**config.mk**
```make
export PLATFORM = ihp-sg13g2
export DESIGN_NAME = mem_port_arbiter_flat
export DESIGN_NICKNAME = d
export VERILOG_FILES = /design/src/rtl/mem_port_arbiter_pkg.sv /design/src/rtl/mem_port_arbiter_if.sv /design/src/rtl/mem_port_arbiter_grant_select.sv /design/src/rtl/mem_port_arbiter.sv /design/src/flat_wrapper.sv
export SDC_FILE = /design/constraint.sdc
export NUM_CORES = 1
export LEC_CHECK = 0
export BUFFER_PORTS_ARGS = -buffer_cell sg13g2_buf_4
export CORE_ASPECT_RATIO = 0.9
export CORE_UTILIZATION = 35
export CTS_CLUSTER_SIZE = 6
export DETAILED_ROUTE_END_ITERATION = 10
export SETUP_SLACK_MARGIN = 0.15
export SYNTH_ARGS = -nofsm -noshare
export SYNTH_HDL_FRONTEND = slang
export SYNTH_SLANG_ARGS = --single-unit
```
**constraint.sdc**
```tcl
create_clock -name clock -period 1.38 [get_ports clock]
set_input_delay 0.138 -clock clock [delete_from_list [all_inputs] [get_ports clock]]
set_output_delay 0.138 -clock clock [all_outputs]
set_load 0.005 [all_outputs]
```
**src/rtl/mem_port_arbiter_pkg.sv**
```systemverilog
// Shared types and widths for the instruction/data memory port arbiter.
package mem_port_arbiter_pkg;

    localparam int WORD_SIZE  = 32;
    localparam int ADDR_WIDTH = WORD_SIZE;
    localparam int DATA_WIDTH = WORD_SIZE;
    localparam int BE_WIDTH   = DATA_WIDTH / 8;

    typedef enum logic [1:0] {
        ARB_IDLE,
        ARB_ISSUE,
        ARB_WAIT_RESP
    } arb_state_t;

    typedef enum logic {
        OWNER_INST,
        OWNER_DATA
    } arb_owner_t;

    typedef struct packed {
        logic                  write;
        logic [ADDR_WIDTH-1:0] address;
        logic [DATA_WIDTH-1:0] wdata;
        logic [BE_WIDTH-1:0]   byte_en;
    } mem_req_t;

    function automatic arb_owner_t other_owner(input arb_owner_t owner);
        return (owner == OWNER_INST) ? OWNER_DATA : OWNER_INST;
    endfunction

endpackage

```
**src/rtl/mem_port_arbiter_if.sv**
```systemverilog
// Request/response bundle between core pipeline, arbiter and memory.
// slave = arbiter view, master = surrounding pipeline/memory view.
interface mem_port_arbiter_if;
    import mem_port_arbiter_pkg::*;

    logic                  inst_req_valid;
    logic                  inst_req_ready;
    logic [ADDR_WIDTH-1:0] inst_req_address;
    logic                  inst_resp_valid;
    logic [DATA_WIDTH-1:0] inst_resp_data;

    logic                  data_req_valid;
    logic                  data_req_ready;
    logic                  data_req_write;
    logic [ADDR_WIDTH-1:0] data_req_address;
    logic [DATA_WIDTH-1:0] data_req_wdata;
    logic [BE_WIDTH-1:0]   data_req_byte_en;
    logic                  data_resp_valid;
    logic [DATA_WIDTH-1:0] data_resp_rdata;

    logic                  mem_req_valid;
    logic                  mem_req_ready;
    logic                  mem_req_write;
    logic [ADDR_WIDTH-1:0] mem_req_address;
    logic [DATA_WIDTH-1:0] mem_req_wdata;
    logic [BE_WIDTH-1:0]   mem_req_byte_en;
    logic                  mem_resp_valid;
    logic [DATA_WIDTH-1:0] mem_resp_rdata;

    modport slave (
        input  inst_req_valid, inst_req_address,
        output inst_req_ready, inst_resp_valid, inst_resp_data,
        input  data_req_valid, data_req_write, data_req_address,
        input  data_req_wdata, data_req_byte_en,
        output data_req_ready, data_resp_valid, data_resp_rdata,
        output mem_req_valid, mem_req_write, mem_req_address,
        output mem_req_wdata, mem_req_byte_en,
        input  mem_req_ready, mem_resp_valid, mem_resp_rdata
    );

    modport master (
        output inst_req_valid, inst_req_address,
        input  inst_req_ready, inst_resp_valid, inst_resp_data,
        output data_req_valid, data_req_write, data_req_address,
        output data_req_wdata, data_req_byte_en,
        input  data_req_ready, data_resp_valid, data_resp_rdata,
        input  mem_req_valid, mem_req_write, mem_req_address,
        input  mem_req_wdata, mem_req_byte_en,
        output mem_req_ready, mem_resp_valid, mem_resp_rdata
    );

endinterface

```
**src/rtl/mem_port_arbiter_grant_select.sv**
```systemverilog
// Combinational grant policy for the memory port arbiter.
// ARB_ROUND_ROBIN_EN selects alternating grant on contention; default is data-over-inst.
module arb_grant_select
    import mem_port_arbiter_pkg::*;
(
    input  logic       inst_valid,
    input  logic       data_valid,
    input  arb_owner_t last_grant,
    output logic       grant_valid,
    output arb_owner_t grant_owner
);

`ifdef ARB_ROUND_ROBIN_EN
    always_comb begin
        grant_valid = inst_valid || data_valid;
        grant_owner = OWNER_INST;
        if (inst_valid && data_valid) begin
            grant_owner = other_owner(last_grant);
        end else if (data_valid) begin
            grant_owner = OWNER_DATA;
        end
    end
`else
    // History is tracked by the top either way; fixed priority ignores it.
    logic unused_last_grant;
    assign unused_last_grant = (last_grant == OWNER_DATA);

    always_comb begin
        grant_valid = inst_valid || data_valid;
        grant_owner = OWNER_INST;
        if (data_valid) begin
            grant_owner = OWNER_DATA;
        end
    end
`endif

endmodule

```
**src/rtl/mem_port_arbiter.sv**
```systemverilog
// Shares one single-ported memory between instruction fetch and load/store.
// One transaction in flight; optional round-robin contention policy via ARB_ROUND_ROBIN_EN.
module mem_port_arbiter
    import mem_port_arbiter_pkg::*;
(
    input  logic clock,
    input  logic reset,
    input  logic flush,
    mem_port_arbiter_if.slave bus
);

    arb_state_t            state;
    arb_owner_t            owner;
    arb_owner_t            last_grant;
    logic                  drop;
    mem_req_t              req_q;
    logic                  mem_req_valid_q;
    logic                  inst_resp_valid_q;
    logic [DATA_WIDTH-1:0] inst_resp_data_q;
    logic                  data_resp_valid_q;
    logic [DATA_WIDTH-1:0] data_resp_rdata_q;

    logic                  grant_valid;
    arb_owner_t            grant_owner;
    logic                  inst_accept;
    logic                  data_accept;
    logic                  flush_inst;

    arb_grant_select u_grant_select (
        .inst_valid  (bus.inst_req_valid),
        .data_valid  (bus.data_req_valid),
        .last_grant  (last_grant),
        .grant_valid (grant_valid),
        .grant_owner (grant_owner)
    );

    assign inst_accept = (state == ARB_IDLE) && grant_valid &&
                         (grant_owner == OWNER_INST) && bus.inst_req_valid;
    assign data_accept = (state == ARB_IDLE) && grant_valid &&
                         (grant_owner == OWNER_DATA) && bus.data_req_valid;
    assign flush_inst  = flush && (owner == OWNER_INST);

    assign bus.inst_req_ready  = inst_accept;
    assign bus.data_req_ready  = data_accept;
    assign bus.inst_resp_valid = inst_resp_valid_q;
    assign bus.inst_resp_data  = inst_resp_data_q;
    assign bus.data_resp_valid = data_resp_valid_q;
    assign bus.data_resp_rdata = data_resp_rdata_q;
    assign bus.mem_req_valid   = mem_req_valid_q;
    assign bus.mem_req_write   = req_q.write;
    assign bus.mem_req_address = req_q.address;
    assign bus.mem_req_wdata   = req_q.wdata;
    assign bus.mem_req_byte_en = req_q.byte_en;

    always_ff @(posedge clock or negedge reset) begin
        if (!reset) begin
            state             <= ARB_IDLE;
            owner             <= OWNER_INST;
            last_grant        <= OWNER_INST;
            drop              <= 1'b0;
            req_q             <= '0;
            mem_req_valid_q   <= 1'b0;
            inst_resp_valid_q <= 1'b0;
            inst_resp_data_q  <= '0;
            data_resp_valid_q <= 1'b0;
            data_resp_rdata_q <= '0;
        end else begin
            inst_resp_valid_q <= 1'b0;
            data_resp_valid_q <= 1'b0;

            case (state)
                ARB_IDLE: begin
                    drop <= 1'b0;
                    if (data_accept) begin
                        req_q.write     <= bus.data_req_write;
                        req_q.address   <= bus.data_req_address;
                        req_q.wdata     <= bus.data_req_wdata;
                        req_q.byte_en   <= bus.data_req_byte_en;
                        owner           <= OWNER_DATA;
                        last_grant      <= OWNER_DATA;
                        mem_req_valid_q <= 1'b1;
                        state           <= ARB_ISSUE;
                    end else if (inst_accept) begin
                        req_q.write     <= 1'b0;
                        req_q.address   <= bus.inst_req_address;
                        req_q.wdata     <= '0;
                        req_q.byte_en   <= '1;
                        owner           <= OWNER_INST;
                        last_grant      <= OWNER_INST;
                        mem_req_valid_q <= 1'b1;
                        state           <= ARB_ISSUE;
                    end
                end

                ARB_ISSUE: begin
                    if (flush_inst) begin
                        drop <= 1'b1;
                    end
                    if (bus.mem_req_ready) begin
                        mem_req_valid_q <= 1'b0;
                        state           <= ARB_WAIT_RESP;
                    end
                end

                ARB_WAIT_RESP: begin
                    if (flush_inst) begin
                        drop <= 1'b1;
                    end
                    if (bus.mem_resp_valid) begin
                        if (owner == OWNER_DATA) begin
                            data_resp_valid_q <= 1'b1;
                            data_resp_rdata_q <= req_q.write ? '0 : bus.mem_resp_rdata;
                        end else if (!(drop || flush_inst)) begin
                            // A flush arriving with the response still discards it.
                            inst_resp_valid_q <= 1'b1;
                            inst_resp_data_q  <= bus.mem_resp_rdata;
                        end
                        drop  <= 1'b0;
                        state <= ARB_IDLE;
                    end
                end

                default: begin
                    state <= ARB_IDLE;
                end
            endcase
        end
    end

endmodule

```
**src/flat_wrapper.sv**
```systemverilog
// flat-port wrapper written by rule: the top's interface ports become plain ports
module mem_port_arbiter_flat import mem_port_arbiter_pkg::*;
  (clock, reset, flush, bus_inst_req_valid, bus_inst_req_address, bus_inst_req_ready, bus_inst_resp_valid, bus_inst_resp_data, bus_data_req_valid, bus_data_req_write, bus_data_req_address, bus_data_req_wdata, bus_data_req_byte_en, bus_data_req_ready, bus_data_resp_valid, bus_data_resp_rdata, bus_mem_req_valid, bus_mem_req_write, bus_mem_req_address, bus_mem_req_wdata, bus_mem_req_byte_en, bus_mem_req_ready, bus_mem_resp_valid, bus_mem_resp_rdata);
  mem_port_arbiter_if bus_i ();
  input  logic clock;
  input  logic reset;
  input  logic flush;
  input wire logic [$bits(bus_i.inst_req_valid)-1:0] bus_inst_req_valid;
  input wire logic [$bits(bus_i.inst_req_address)-1:0] bus_inst_req_address;
  output wire logic [$bits(bus_i.inst_req_ready)-1:0] bus_inst_req_ready;
  output wire logic [$bits(bus_i.inst_resp_valid)-1:0] bus_inst_resp_valid;
  output wire logic [$bits(bus_i.inst_resp_data)-1:0] bus_inst_resp_data;
  input wire logic [$bits(bus_i.data_req_valid)-1:0] bus_data_req_valid;
  input wire logic [$bits(bus_i.data_req_write)-1:0] bus_data_req_write;
  input wire logic [$bits(bus_i.data_req_address)-1:0] bus_data_req_address;
  input wire logic [$bits(bus_i.data_req_wdata)-1:0] bus_data_req_wdata;
  input wire logic [$bits(bus_i.data_req_byte_en)-1:0] bus_data_req_byte_en;
  output wire logic [$bits(bus_i.data_req_ready)-1:0] bus_data_req_ready;
  output wire logic [$bits(bus_i.data_resp_valid)-1:0] bus_data_resp_valid;
  output wire logic [$bits(bus_i.data_resp_rdata)-1:0] bus_data_resp_rdata;
  output wire logic [$bits(bus_i.mem_req_valid)-1:0] bus_mem_req_valid;
  output wire logic [$bits(bus_i.mem_req_write)-1:0] bus_mem_req_write;
  output wire logic [$bits(bus_i.mem_req_address)-1:0] bus_mem_req_address;
  output wire logic [$bits(bus_i.mem_req_wdata)-1:0] bus_mem_req_wdata;
  output wire logic [$bits(bus_i.mem_req_byte_en)-1:0] bus_mem_req_byte_en;
  input wire logic [$bits(bus_i.mem_req_ready)-1:0] bus_mem_req_ready;
  input wire logic [$bits(bus_i.mem_resp_valid)-1:0] bus_mem_resp_valid;
  input wire logic [$bits(bus_i.mem_resp_rdata)-1:0] bus_mem_resp_rdata;
  assign bus_i.inst_req_valid = bus_inst_req_valid;
  assign bus_i.inst_req_address = bus_inst_req_address;
  assign bus_inst_req_ready = bus_i.inst_req_ready;
  assign bus_inst_resp_valid = bus_i.inst_resp_valid;
  assign bus_inst_resp_data = bus_i.inst_resp_data;
  assign bus_i.data_req_valid = bus_data_req_valid;
  assign bus_i.data_req_write = bus_data_req_write;
  assign bus_i.data_req_address = bus_data_req_address;
  assign bus_i.data_req_wdata = bus_data_req_wdata;
  assign bus_i.data_req_byte_en = bus_data_req_byte_en;
  assign bus_data_req_ready = bus_i.data_req_ready;
  assign bus_data_resp_valid = bus_i.data_resp_valid;
  assign bus_data_resp_rdata = bus_i.data_resp_rdata;
  assign bus_mem_req_valid = bus_i.mem_req_valid;
  assign bus_mem_req_write = bus_i.mem_req_write;
  assign bus_mem_req_address = bus_i.mem_req_address;
  assign bus_mem_req_wdata = bus_i.mem_req_wdata;
  assign bus_mem_req_byte_en = bus_i.mem_req_byte_en;
  assign bus_i.mem_req_ready = bus_mem_req_ready;
  assign bus_i.mem_resp_valid = bus_mem_resp_valid;
  assign bus_i.mem_resp_rdata = bus_mem_resp_rdata;
  mem_port_arbiter u_core (.clock(clock), .reset(reset), .flush(flush), .bus(bus_i));
endmodule
```
==> flow_metrics.tcl, run 1 <==
set metrics [dict create \
    status "finished with violations" \
    violations "fanout limit" \
    drc 0 \
    synthesis.nets 728 \
    fp-row-count 45 \
    dieWidth_um 227 \
    die_y_um 208 \
    cts_tree "done" \
    setup.worst_path.end_class "primary output" \
    worstPathRequired_ps 1240 \
    drv_fanout 1 \
    synth_area_per_cell_um2 19.8 \
    worst_slack_ps 239 \
    final_antenna_net_count 0 \
    top_usage_layer "Metal2" \
    grt_max_degree 17 \
    place_area_um2 15800 \
    clock_latency_ps 370 \
    hold_path.class "in -> reg" \
    yosysMostFrequentCell "dfrbpq_1" \
    first_pass_iters 4 \
    fin_worst_hold_slack_ps 16.0 \
    seq_area_um2 6860 \
    power.leakage_uw 1.05 \
    numCtsBuffers 49 \
    clockRootBuffer "buf_8" \
    critPathLaunchType "register" \
    taps 0 \
    multi_input_area_um2 3790 \
    post-route-period-util_pct 82.7 \
    coreArea_um2 32600 \
    arrival_ps 1000 \
    hold_viol 0 \
    tightest_slew_ps 256 \
    synthToLayoutAreaGrowth_pct 63.9 \
    fill_cells 1622 \
    globalRouteTotalUtil_pct 8.99 \
    yosysSeqAreaShare_pct 58.9 \
    fmax_mhz 877 \
    portBuffers 277 \
    grt_first_pass_wirelength_um 47900 \
    postRouteWirelength_um 31900 \
    grt_util_metal4_pct 0 \
    grt_use_metal2_pct 21.0 \
    cts_max_level 5 \
    synthTopCellsByArea "dfrbpq_1, mux2_1, o21ai_1, nand3_1, a21oi_1" \
    synthCells 588 \
    peakVddDrop_mv 14.1 \
    die_area_um2 47300 \
    yosys_warnings 1 \
    ys_ff_latch 140 \
    path_clk_slew_ps 20 \
    grtUsagemetal3_pct 15.5 \
    yosys.area.top_type "dfrbpq_1" \
    dpl_worst_slack_ps 180 \
    grt_pass1_vias 6420 \
    ys_types 25 \
    final.setup.tns_ps 0 \
    antenna_found_initial 0 \
    via_per_inst 5.38 \
    clock_skew_ps 14.3 \
    relSlewSlack_pct 89.8 \
    synthFlopType "dfrbpq_1" \
    setup_viol 0 \
    critPathMaxFanout 8 \
    drv_cap 0 \
    drive_gt1_share_pct 32.6 \
    drt_iter0_drc 232 \
    syn_area_um2 11600 \
    clockBufferDepth 3 \
    rsz0062_at_grt "no" \
    io_pins 278 \
    cts.sinks 140 \
    period_needed_ps 1140 \
    nets 1218 \
    place.detailed.hpwl_um 24100 \
    power_density_nw_per_um2 988 \
    grt_overflow 0 \
    gp_congestion 0.593 \
    postLayoutCellArea_um2 19100 \
    synth.top_cell.area_share_pct 58.9 \
    vias 5857 \
    start_util_pct 35.7 \
    routedWlPerCell_um 29.3 \
    worstSetupPathType "reg -> out" \
    antenna_cells 0 \
    synth_common_cells "dfrbpq_1, o21ai_1, nand3_1, mux2_1, inv_1" \
    slew_viol_final 0 \
]
[cell type report]
type                            count  share of cell area, %
Inverter                           46                   1.31
Clock buffer                       49                   7.89
Sequential cell                   140                   36.0
Clock inverter                     12                  0.342
Multi-Input combinational cell    350                   19.9
Timing Repair Buffer              491                   34.6
[worst max-delay path, stage by stage (launching register included)]
cell and delay (ps):
dfrbpq_2 210, nor2_2 80, buf_8 100, and2_2 140, buf_4 110
[power by group]
part	total, uW	internal, uW	switching [uW]
clock network	4940	3460	1480
logic	5250	3070	2180
registers	8640	7950	698
[layout by cell type (no fill, tap or decap)]
cell type	synthesis	routed
and2_2	0	1
dfrbpq_2	0	2
a22oi_1	4	4
nor2_1	5	3
mux2_2	3	3
o21ai_1	100	100
dlygate4sd3_1	0	102
a21o_1	1	1
buf_1	18	94
or4_1	1	1
dfrbpq_1	140	138
buf_4	3	280
nand3_1	65	65
nand3b_1	2	2
a21oi_1	36	36
buf_16	5	16
mux2_1	61	61
nand2b_1	32	32
nor2b_1	33	33
nor2_2	1	3
or2_1	1	1
or2_2	1	1
inv_1	46	58
nand2_1	2	2
nand2_2	1	1
buf_2	18	11
buf_8	8	37
[what timing repair did]
action / 4_1_cts / 5_1_grt
hold buffers: 102 / 0
gates resized for setup: 2 / 3
endpoints found under the setup margin: 2 / 12
hold endpoints to repair: 106 / 0
pin swaps: 0 / 0
setup buffers: 1 / 4
[state kept, by name (all words and copies together), names as in the netlist, 2 cells and up]
register and count:
u_core.bus.data_resp_rdata 32, u_core.bus.inst_resp_data 32, u_core.bus.mem_req_address 32, u_core.bus.mem_req_wdata 32, u_core.bus.mem_req_byte_en 4, u_core.state 2
[per-layer routing]
metal	share of wire (%)	wire [um]
Metal5	0.016	5
Metal4	1.4	441
Metal2	51	16100
Metal3	48	15300
[logic make-up after synthesis]
group                  after synthesis  synth area share (%)
AND/OR/NAND/NOR                    145                  11.3
multiplexers                        64                  10.0
flip-flops                         140                  58.9
buffers and inverters               98                  8.62
AO/OA/AOI/OAI                      141                  11.1
[path summary, 6_finish.rpt]
| kind | from | to | slack (ps) | cells after the start |
|---|---|---|---|---|
| min in group asynchronous | reset | u_core.bus.data_resp_rdata[12] | 370 | 2 |
| max | u_core.state[1] | bus_data_req_ready | 240 | 4 |
| max reg2reg | u_core.state[0] | u_core.bus.inst_resp_data[6] | 240 | 4 |
| min reg2reg | u_core.drop | u_core.drop | 280 | 2 |
| max in group asynchronous | reset | u_core.bus.data_resp_rdata[29] | 510 | 4 |
| min | bus_mem_resp_valid | u_core.state[1] | 20 | 4 |
[metrics by stage]
step	utilization [%]	power [uW]	cells
2_1_floorplan	-	10700	588
3_3_place_gp	48.5	13600	920
3_5_place_dp	48.5	13700	920
4_1_cts	58.4	18900	1084
5_1_grt	58.6	19700	1088
6_report	58.6	18800	1088
Power figures use the tool's default switching activity.
==> run 2: changes to the inputs <==
Settings changed: ABC_AREA set to 1.
Clock period 1.38 ns to 1.2 ns, I/O delays scaled along.
==> flow_metrics.tcl, run 2 <==
set metrics [dict create \
    path_clk_slew_ps 20 \
    worstPathRequired_ps 1080 \
    ys_types 18 \
    cts_tree "done" \
    die_area_um2 47300 \
    worstPathCellList "nor2_2 > o21ai_1 > inv_4 > buf_8 > nand2b_1 > inv_2 > buf_8" \
    syn_area_um2 11600 \
    routedWlPerCell_um 27.6 \
    first_pass_iters 4 \
    grt_first_pass_wirelength_um 50700 \
    drc 0 \
    critPathMaxFanout 2 \
    peakVddDrop_mv 33.3 \
    setup.worst_path.end_class "primary output" \
    clockRootBuffer "buf_8" \
    synthTopCellsByArea "dfrbpq_1, nand2_1, nand3_1, nand2_2, inv_1" \
    cts_max_level 5 \
    synth_common_cells "nand2_1, dfrbpq_1, nand3_1, inv_1, nand2_2" \
    dieWidth_um 227 \
    grt_max_degree 17 \
    fin_worst_hold_slack_ps 25.2 \
    post-route-period-util_pct 95.8 \
    io_pins 278 \
    coreArea_um2 32600 \
    setup_viol 0 \
    worstSetupPathType "reg -> out" \
    synth.top_cell.area_share_pct 58.9 \
    antenna_cells 0 \
    globalRouteTotalUtil_pct 9.56 \
    drv_cap 0 \
    numCtsBuffers 49 \
    final-instance-count-excl-fill 1251 \
    power_density_nw_per_um2 1100 \
    grt_overflow 0 \
    rsz0062_at_grt "yes" \
    die_y_um 208 \
    vias 6456 \
    final_common_cell "buf_4" \
    yosysMostFrequentCell "nand2_1" \
    power.leakage_uw 1.01 \
    fp-row-count 45 \
    yosysSeqAreaShare_pct 58.9 \
    arrival_ps 1030 \
    ys_ff_latch 140 \
    drive_gt1_share_pct 37.7 \
    place_inst 1044 \
    synthToLayoutAreaGrowth_pct 75.4 \
    clock_skew_ps 7.24 \
    via_per_inst 5.16 \
    final_antenna_net_count 0 \
    antenna_found_initial 0 \
    cts.sinks 140 \
    final.setup.tns_ps 0 \
    r2r_slack_ps 90 \
    fmax_mhz 870 \
    drt_iter0_drc 381 \
    synthFlopType "dfrbpq_1" \
    critical-path-max-stage-delay_ps 180 \
    clock_latency_ps 370 \
    fill_cells 1522 \
    status "finished with violations" \
    yosys_warnings 1 \
    postRouteWirelength_um 34500 \
    critPathLaunchType "register" \
    synthCells 706 \
    relSlewSlack_pct 89.7 \
    gp_congestion 0.604 \
    yosys.area.top_type "dfrbpq_1" \
    tightest_slew_ps 258 \
    hold_path.class "in -> reg" \
    nets 1381 \
    synthesis.nets 846 \
    hold_viol 0 \
    most-common-layout-cells "buf_4, nand2_1, dfrbpq_1, dlygate4sd3_1, nand3_1" \
    slew_viol_final 0 \
    place.detailed.hpwl_um 25400 \
    start_util_pct 35.7 \
    crit_slowest_cell "dfrbpq_2" \
    cpMostUsedCell "buf_8" \
    clockBufferDepth 3 \
    grt_pass1_vias 6913 \
    synth_area_per_cell_um2 16.5 \
    drv_fanout 1 \
    taps 0 \
    portBuffers 277 \
    violations "fanout limit" \
    period_needed_ps 1150 \
]
## run 2: repair_timing
item	4_1_cts	5_1_grt
endpoints found under the setup margin	93	127
hold buffers	121	2
setup buffers	11	12
endpoints found under the hold margin	130	2
pin swaps	3	8
cloned	0	0
gates resized for setup	24	73
## run 2: worst paths after layout
path	from	to	cells after the start
min	bus_data_req_address[7]	u_core.bus.mem_req_address[7]	4
min reg2reg	u_core.bus.inst_resp_data[15]	u_core.bus.inst_resp_data[15]	2
max	u_core.state[1]	bus_inst_req_ready	7
max in group asynchronous	reset	u_core.bus.mem_req_wdata[8]	3
max reg2reg	u_core.state[0]	u_core.bus.data_resp_rdata[5]	10
min in group asynchronous	reset	u_core.bus.mem_req_wdata[31]	2
## run 2: worst max-delay path: cells and delay by family, from the launching register on
kind / cells / cell delay, ps
DFF: 1 / 180
AOI/OAI and AO/OA: 1 / 110
buffers and inverters: 4 / 240
and+or+nand+nor: 2 / 130
## run 2: metrics by stage
step / area [um^2] / setup WS, ps / utilization (%) / total power (uW)
2_1_floorplan: 11600 / 315 / - / 12000
6_report: 20400 / 50.2 / 62.7 / 22500
5_1_grt: 20400 / -20.7 / 62.7 / 23500
3_5_place_dp: 16100 / 63.3 / 49.3 / 15900
3_3_place_gp: 16100 / 113 / 49.3 / 15800
4_1_cts: 19800 / 16.4 / 60.8 / 22000
## run 2: cells by family (layout without fill, tap and decap cells)
| logic type | Yosys count | in the layout | synth area share [%] |
|---|---|---|---|
| simple gates | 399 | 399 | 28.9 |
| flops | 140 | 140 | 58.9 |
| buf+inv | 124 | 669 | 8.75 |
| compound gates | 43 | 43 | 3.41 |
## run 2: layout make-up
| cell class | count | area (um^2) | area share [%] |
|---|---|---|---|
| sequential | 140 | 6860 | 33.6 |
| timing repair buffer | 527 | 7720 | 37.8 |
| clock buffer | 49 | 1500 | 7.37 |
| inverter | 81 | 472 | 2.31 |
| multi-input combinational | 442 | 3790 | 18.6 |
| clock inverter | 12 | 65.3 | 0.320 |
## run 2: report_power, final
part | internal [uW] | switching [uW] | total (uW)
Sequential | 9190 | 840 | 10000
Clock | 3980 | 1690 | 5670
Combinational | 3980 | 2800 | 6780
Total | 17100 | 5330 | 22500
## run 2: routing by layer
layer / wire length (um) / up-vias / global-route usage, %
Metal1: - / 3403 / -
Metal2: 16600 / 2903 / 21.5
Metal3: 16800 / 150 / 17.0
Metal4: 1100 / 0 / 0.226
Metal5: 0 / - / 0
==> run 3: changes to the inputs <==
--- a/config.mk
+++ b/config.mk
@@ -12,4 +12,5 @@
 export CTS_CLUSTER_SIZE = 6
 export DETAILED_ROUTE_END_ITERATION = 10
+export HOLD_SLACK_MARGIN = 0.02
 export SETUP_SLACK_MARGIN = 0.15
 export SYNTH_ARGS = -nofsm -noshare
==> constraint.sdc (replaced) <==
create_clock -name clock -period 1.2 [get_ports clock]
set_input_delay 0.06 -clock clock [delete_from_list [all_inputs] [get_ports clock]]
set_output_delay 0.06 -clock clock [all_outputs]
set_load 0.005 [all_outputs]
==> flow_metrics.tcl, run 3 (synthesis results as in run 2) <==
set metrics [dict create \
    final_common_cell "buf_4" \
    worst_slack_ps 53.8 \
    switching_power_uw 5740 \
    crit_slowest_cell "dfrbpq_2" \
    fill_cells 1420 \
    cpMostUsedCell "buf_8" \
    dieWidth_um 227 \
    first_pass_iters 4 \
    grt_max_degree 17 \
    arrival_ps 1090 \
    r2r_cells 10 \
    startpoint "u_core.state[1]" \
    vias 6774 \
    most-common-layout-cells "buf_4, dfrbpq_1, dlygate4sd3_1, nand2_2, nand2_1" \
    critPathMaxFanout 3 \
    fin_total_pwr_uw 23600 \
    critPathLaunchType "register" \
    status "finished with violations" \
    drc 0 \
    cts_max_level 5 \
    postRouteWirelength_um 36300 \
    place_inst 1043 \
    routedWlPerCell_um 28.6 \
    grt_pass1_vias 7268 \
    post-route-period-util_pct 95.5 \
    clockBufferDepth 3 \
    hold_path.class "in -> async" \
    cp_top_family "buffers and inverters" \
    power_density_nw_per_um2 1100 \
    multi_input_area_um2 4040 \
    grt_first_pass_wirelength_um 52500 \
    clockRootBuffer "buf_8" \
    critical-path-max-stage-delay_ps 190 \
    gp_congestion 0.629 \
    worstPathCellList "nor2_2 > o21ai_1 > buf_2 > inv_4 > buf_8 > nand2b_1 > inv_2 > buf_8" \
    crit_buf_inv 5 \
    r2r-end "u_core.bus.data_resp_rdata[9]" \
    die_y_um 208 \
    r2r-start "u_core.state[1]" \
    place.detailed.hpwl_um 25100 \
    via_per_inst 5.34 \
    rsz0062_at_grt "yes" \
    coreArea_um2 32600 \
    p_comb_share_pct 33.1 \
    drv_fanout 1 \
    peakVddDrop_mv 18.7 \
    synthToLayoutAreaGrowth_pct 84.6 \
    dpl_worst_slack_ps 78.5 \
    cp.depth 8 \
    violations "fanout limit" \
    power.leakage_uw 0.970 \
    endpoint "bus_inst_req_ready" \
    seq_area_um2 6860 \
    drv_cap 0 \
    nets 1398 \
    final-instance-count-excl-fill 1268 \
    relSlewSlack_pct 90.3 \
    setup.worst_path.end_class "primary output" \
    numCtsBuffers 49 \
    die_area_um2 47300 \
    drt_iter0_drc 271 \
    worstSetupPathType "reg -> out" \
    portBuffers 277 \
    p_sw_share_pct 24.3 \
    cts.sinks 140 \
    period_needed_ps 1150 \
    fmax_mhz 872 \
    setup_viol 0 \
    final.setup.tns_ps 0 \
    start_util_pct 35.7 \
    fin_util_pct 65.9 \
    r2r_slack_ps 80 \
    antenna_found_initial 0 \
    taps 0 \
    wl_metal3_um 16900 \
    seq_power_share_pct 42.9 \
    grt_overflow 0 \
    hold_viol 0 \
    globalRouteTotalUtil_pct 9.84 \
    fp-row-count 45 \
    p_int_uw 17900 \
    worstPathRequired_ps 1140 \
    routedLengthmetal2_um 17900 \
    power.share.clock_pct 24.0 \
    antenna_cells 0 \
    io_pins 278 \
    clock_latency_ps 370 \
    slew_viol_final 0 \
    tightest_slew_ps 243 \
    path_clk_slew_ps 30 \
    wl_metal4_um 1530 \
    cts_tree "done" \
    top_layer "Metal4" \
    final_antenna_net_count 0 \
    drive_gt1_share_pct 42.7 \
    clock_skew_ps 8.22 \
]
==> run 3: cell count changes in the layout (fill, tap and decap cells not counted), moves of 3 or more <==
| cell | change |
|---|---|
| buf_1 | +4 |
| nand2_1 | -69 |
| buf_8 | -13 |
| dlygate4sd3_1 | +13 |
| buf_16 | +21 |
| buf_4 | -3 |
| buf_2 | -5 |
| nand2_2 | +69 |
==> run 3: how the worst min path moves through the flow <==
stage                           start                            end  slack (ps)
finish                          reset  u_core.bus.inst_resp_data[21]          40
floorplan           bus_mem_req_ready                u_core.state[0]         140
detailed placement  bus_mem_req_ready                u_core.state[0]         230
global route                    reset  u_core.bus.inst_resp_data[21]          40
global placement    bus_mem_req_ready                u_core.state[0]         230
CTS                             reset  u_core.bus.inst_resp_data[21]          50
==> run 3: per-stage QoR <==
step | area (um^2) | hold WS [ps]
floorplan | 11600 | 142
global placement | 16000 | 225
detailed placement | 16000 | 230
CTS | 20500 | 48.4
global route | 21500 | 39.6
finish | 21500 | 44.2
==> run 3: power groups by stage <==
| stage | clock network [uW] | logic, uW | registers (uW) |
|---|---|---|---|
| 2_1_floorplan | 0 | 2180 | 9870 |
| 5_1_grt | 5980 | 8430 | 10300 |
| 3_3_place_gp | 0 | 5740 | 10000 |
| 6_report | 5670 | 7830 | 10100 |
| 3_5_place_dp | 0 | 5800 | 10000 |
| 4_1_cts | 5710 | 6920 | 10100 |
==> run 3: layout make-up <==
cell class	count	share of cell area, %
clock buffers	49	7.00
multi-input cells	442	18.8
repair buffers	544	39.6
flip-flops and latches	140	31.9
inverters	81	2.27
clock inverters	12	0.304
==> run 3: timing repair <==
action	in CTS	in global routing
setup buffers	13	15
pin swaps	18	22
setup endpoints to repair	83	134
hold buffers	136	0
gates resized for setup	95	110
endpoints found under the hold margin	138	0
cloned	0	0
==> run 3: per-layer routing <==
| layer | GRT usage [%] | up-vias |
|---|---|---|
| Metal5 | 0 | - |
| Metal4 | 0.687 | 0 |
| Metal3 | 16.8 | 183 |
| Metal2 | 22.5 | 3153 |
| Metal1 | - | 3438 |
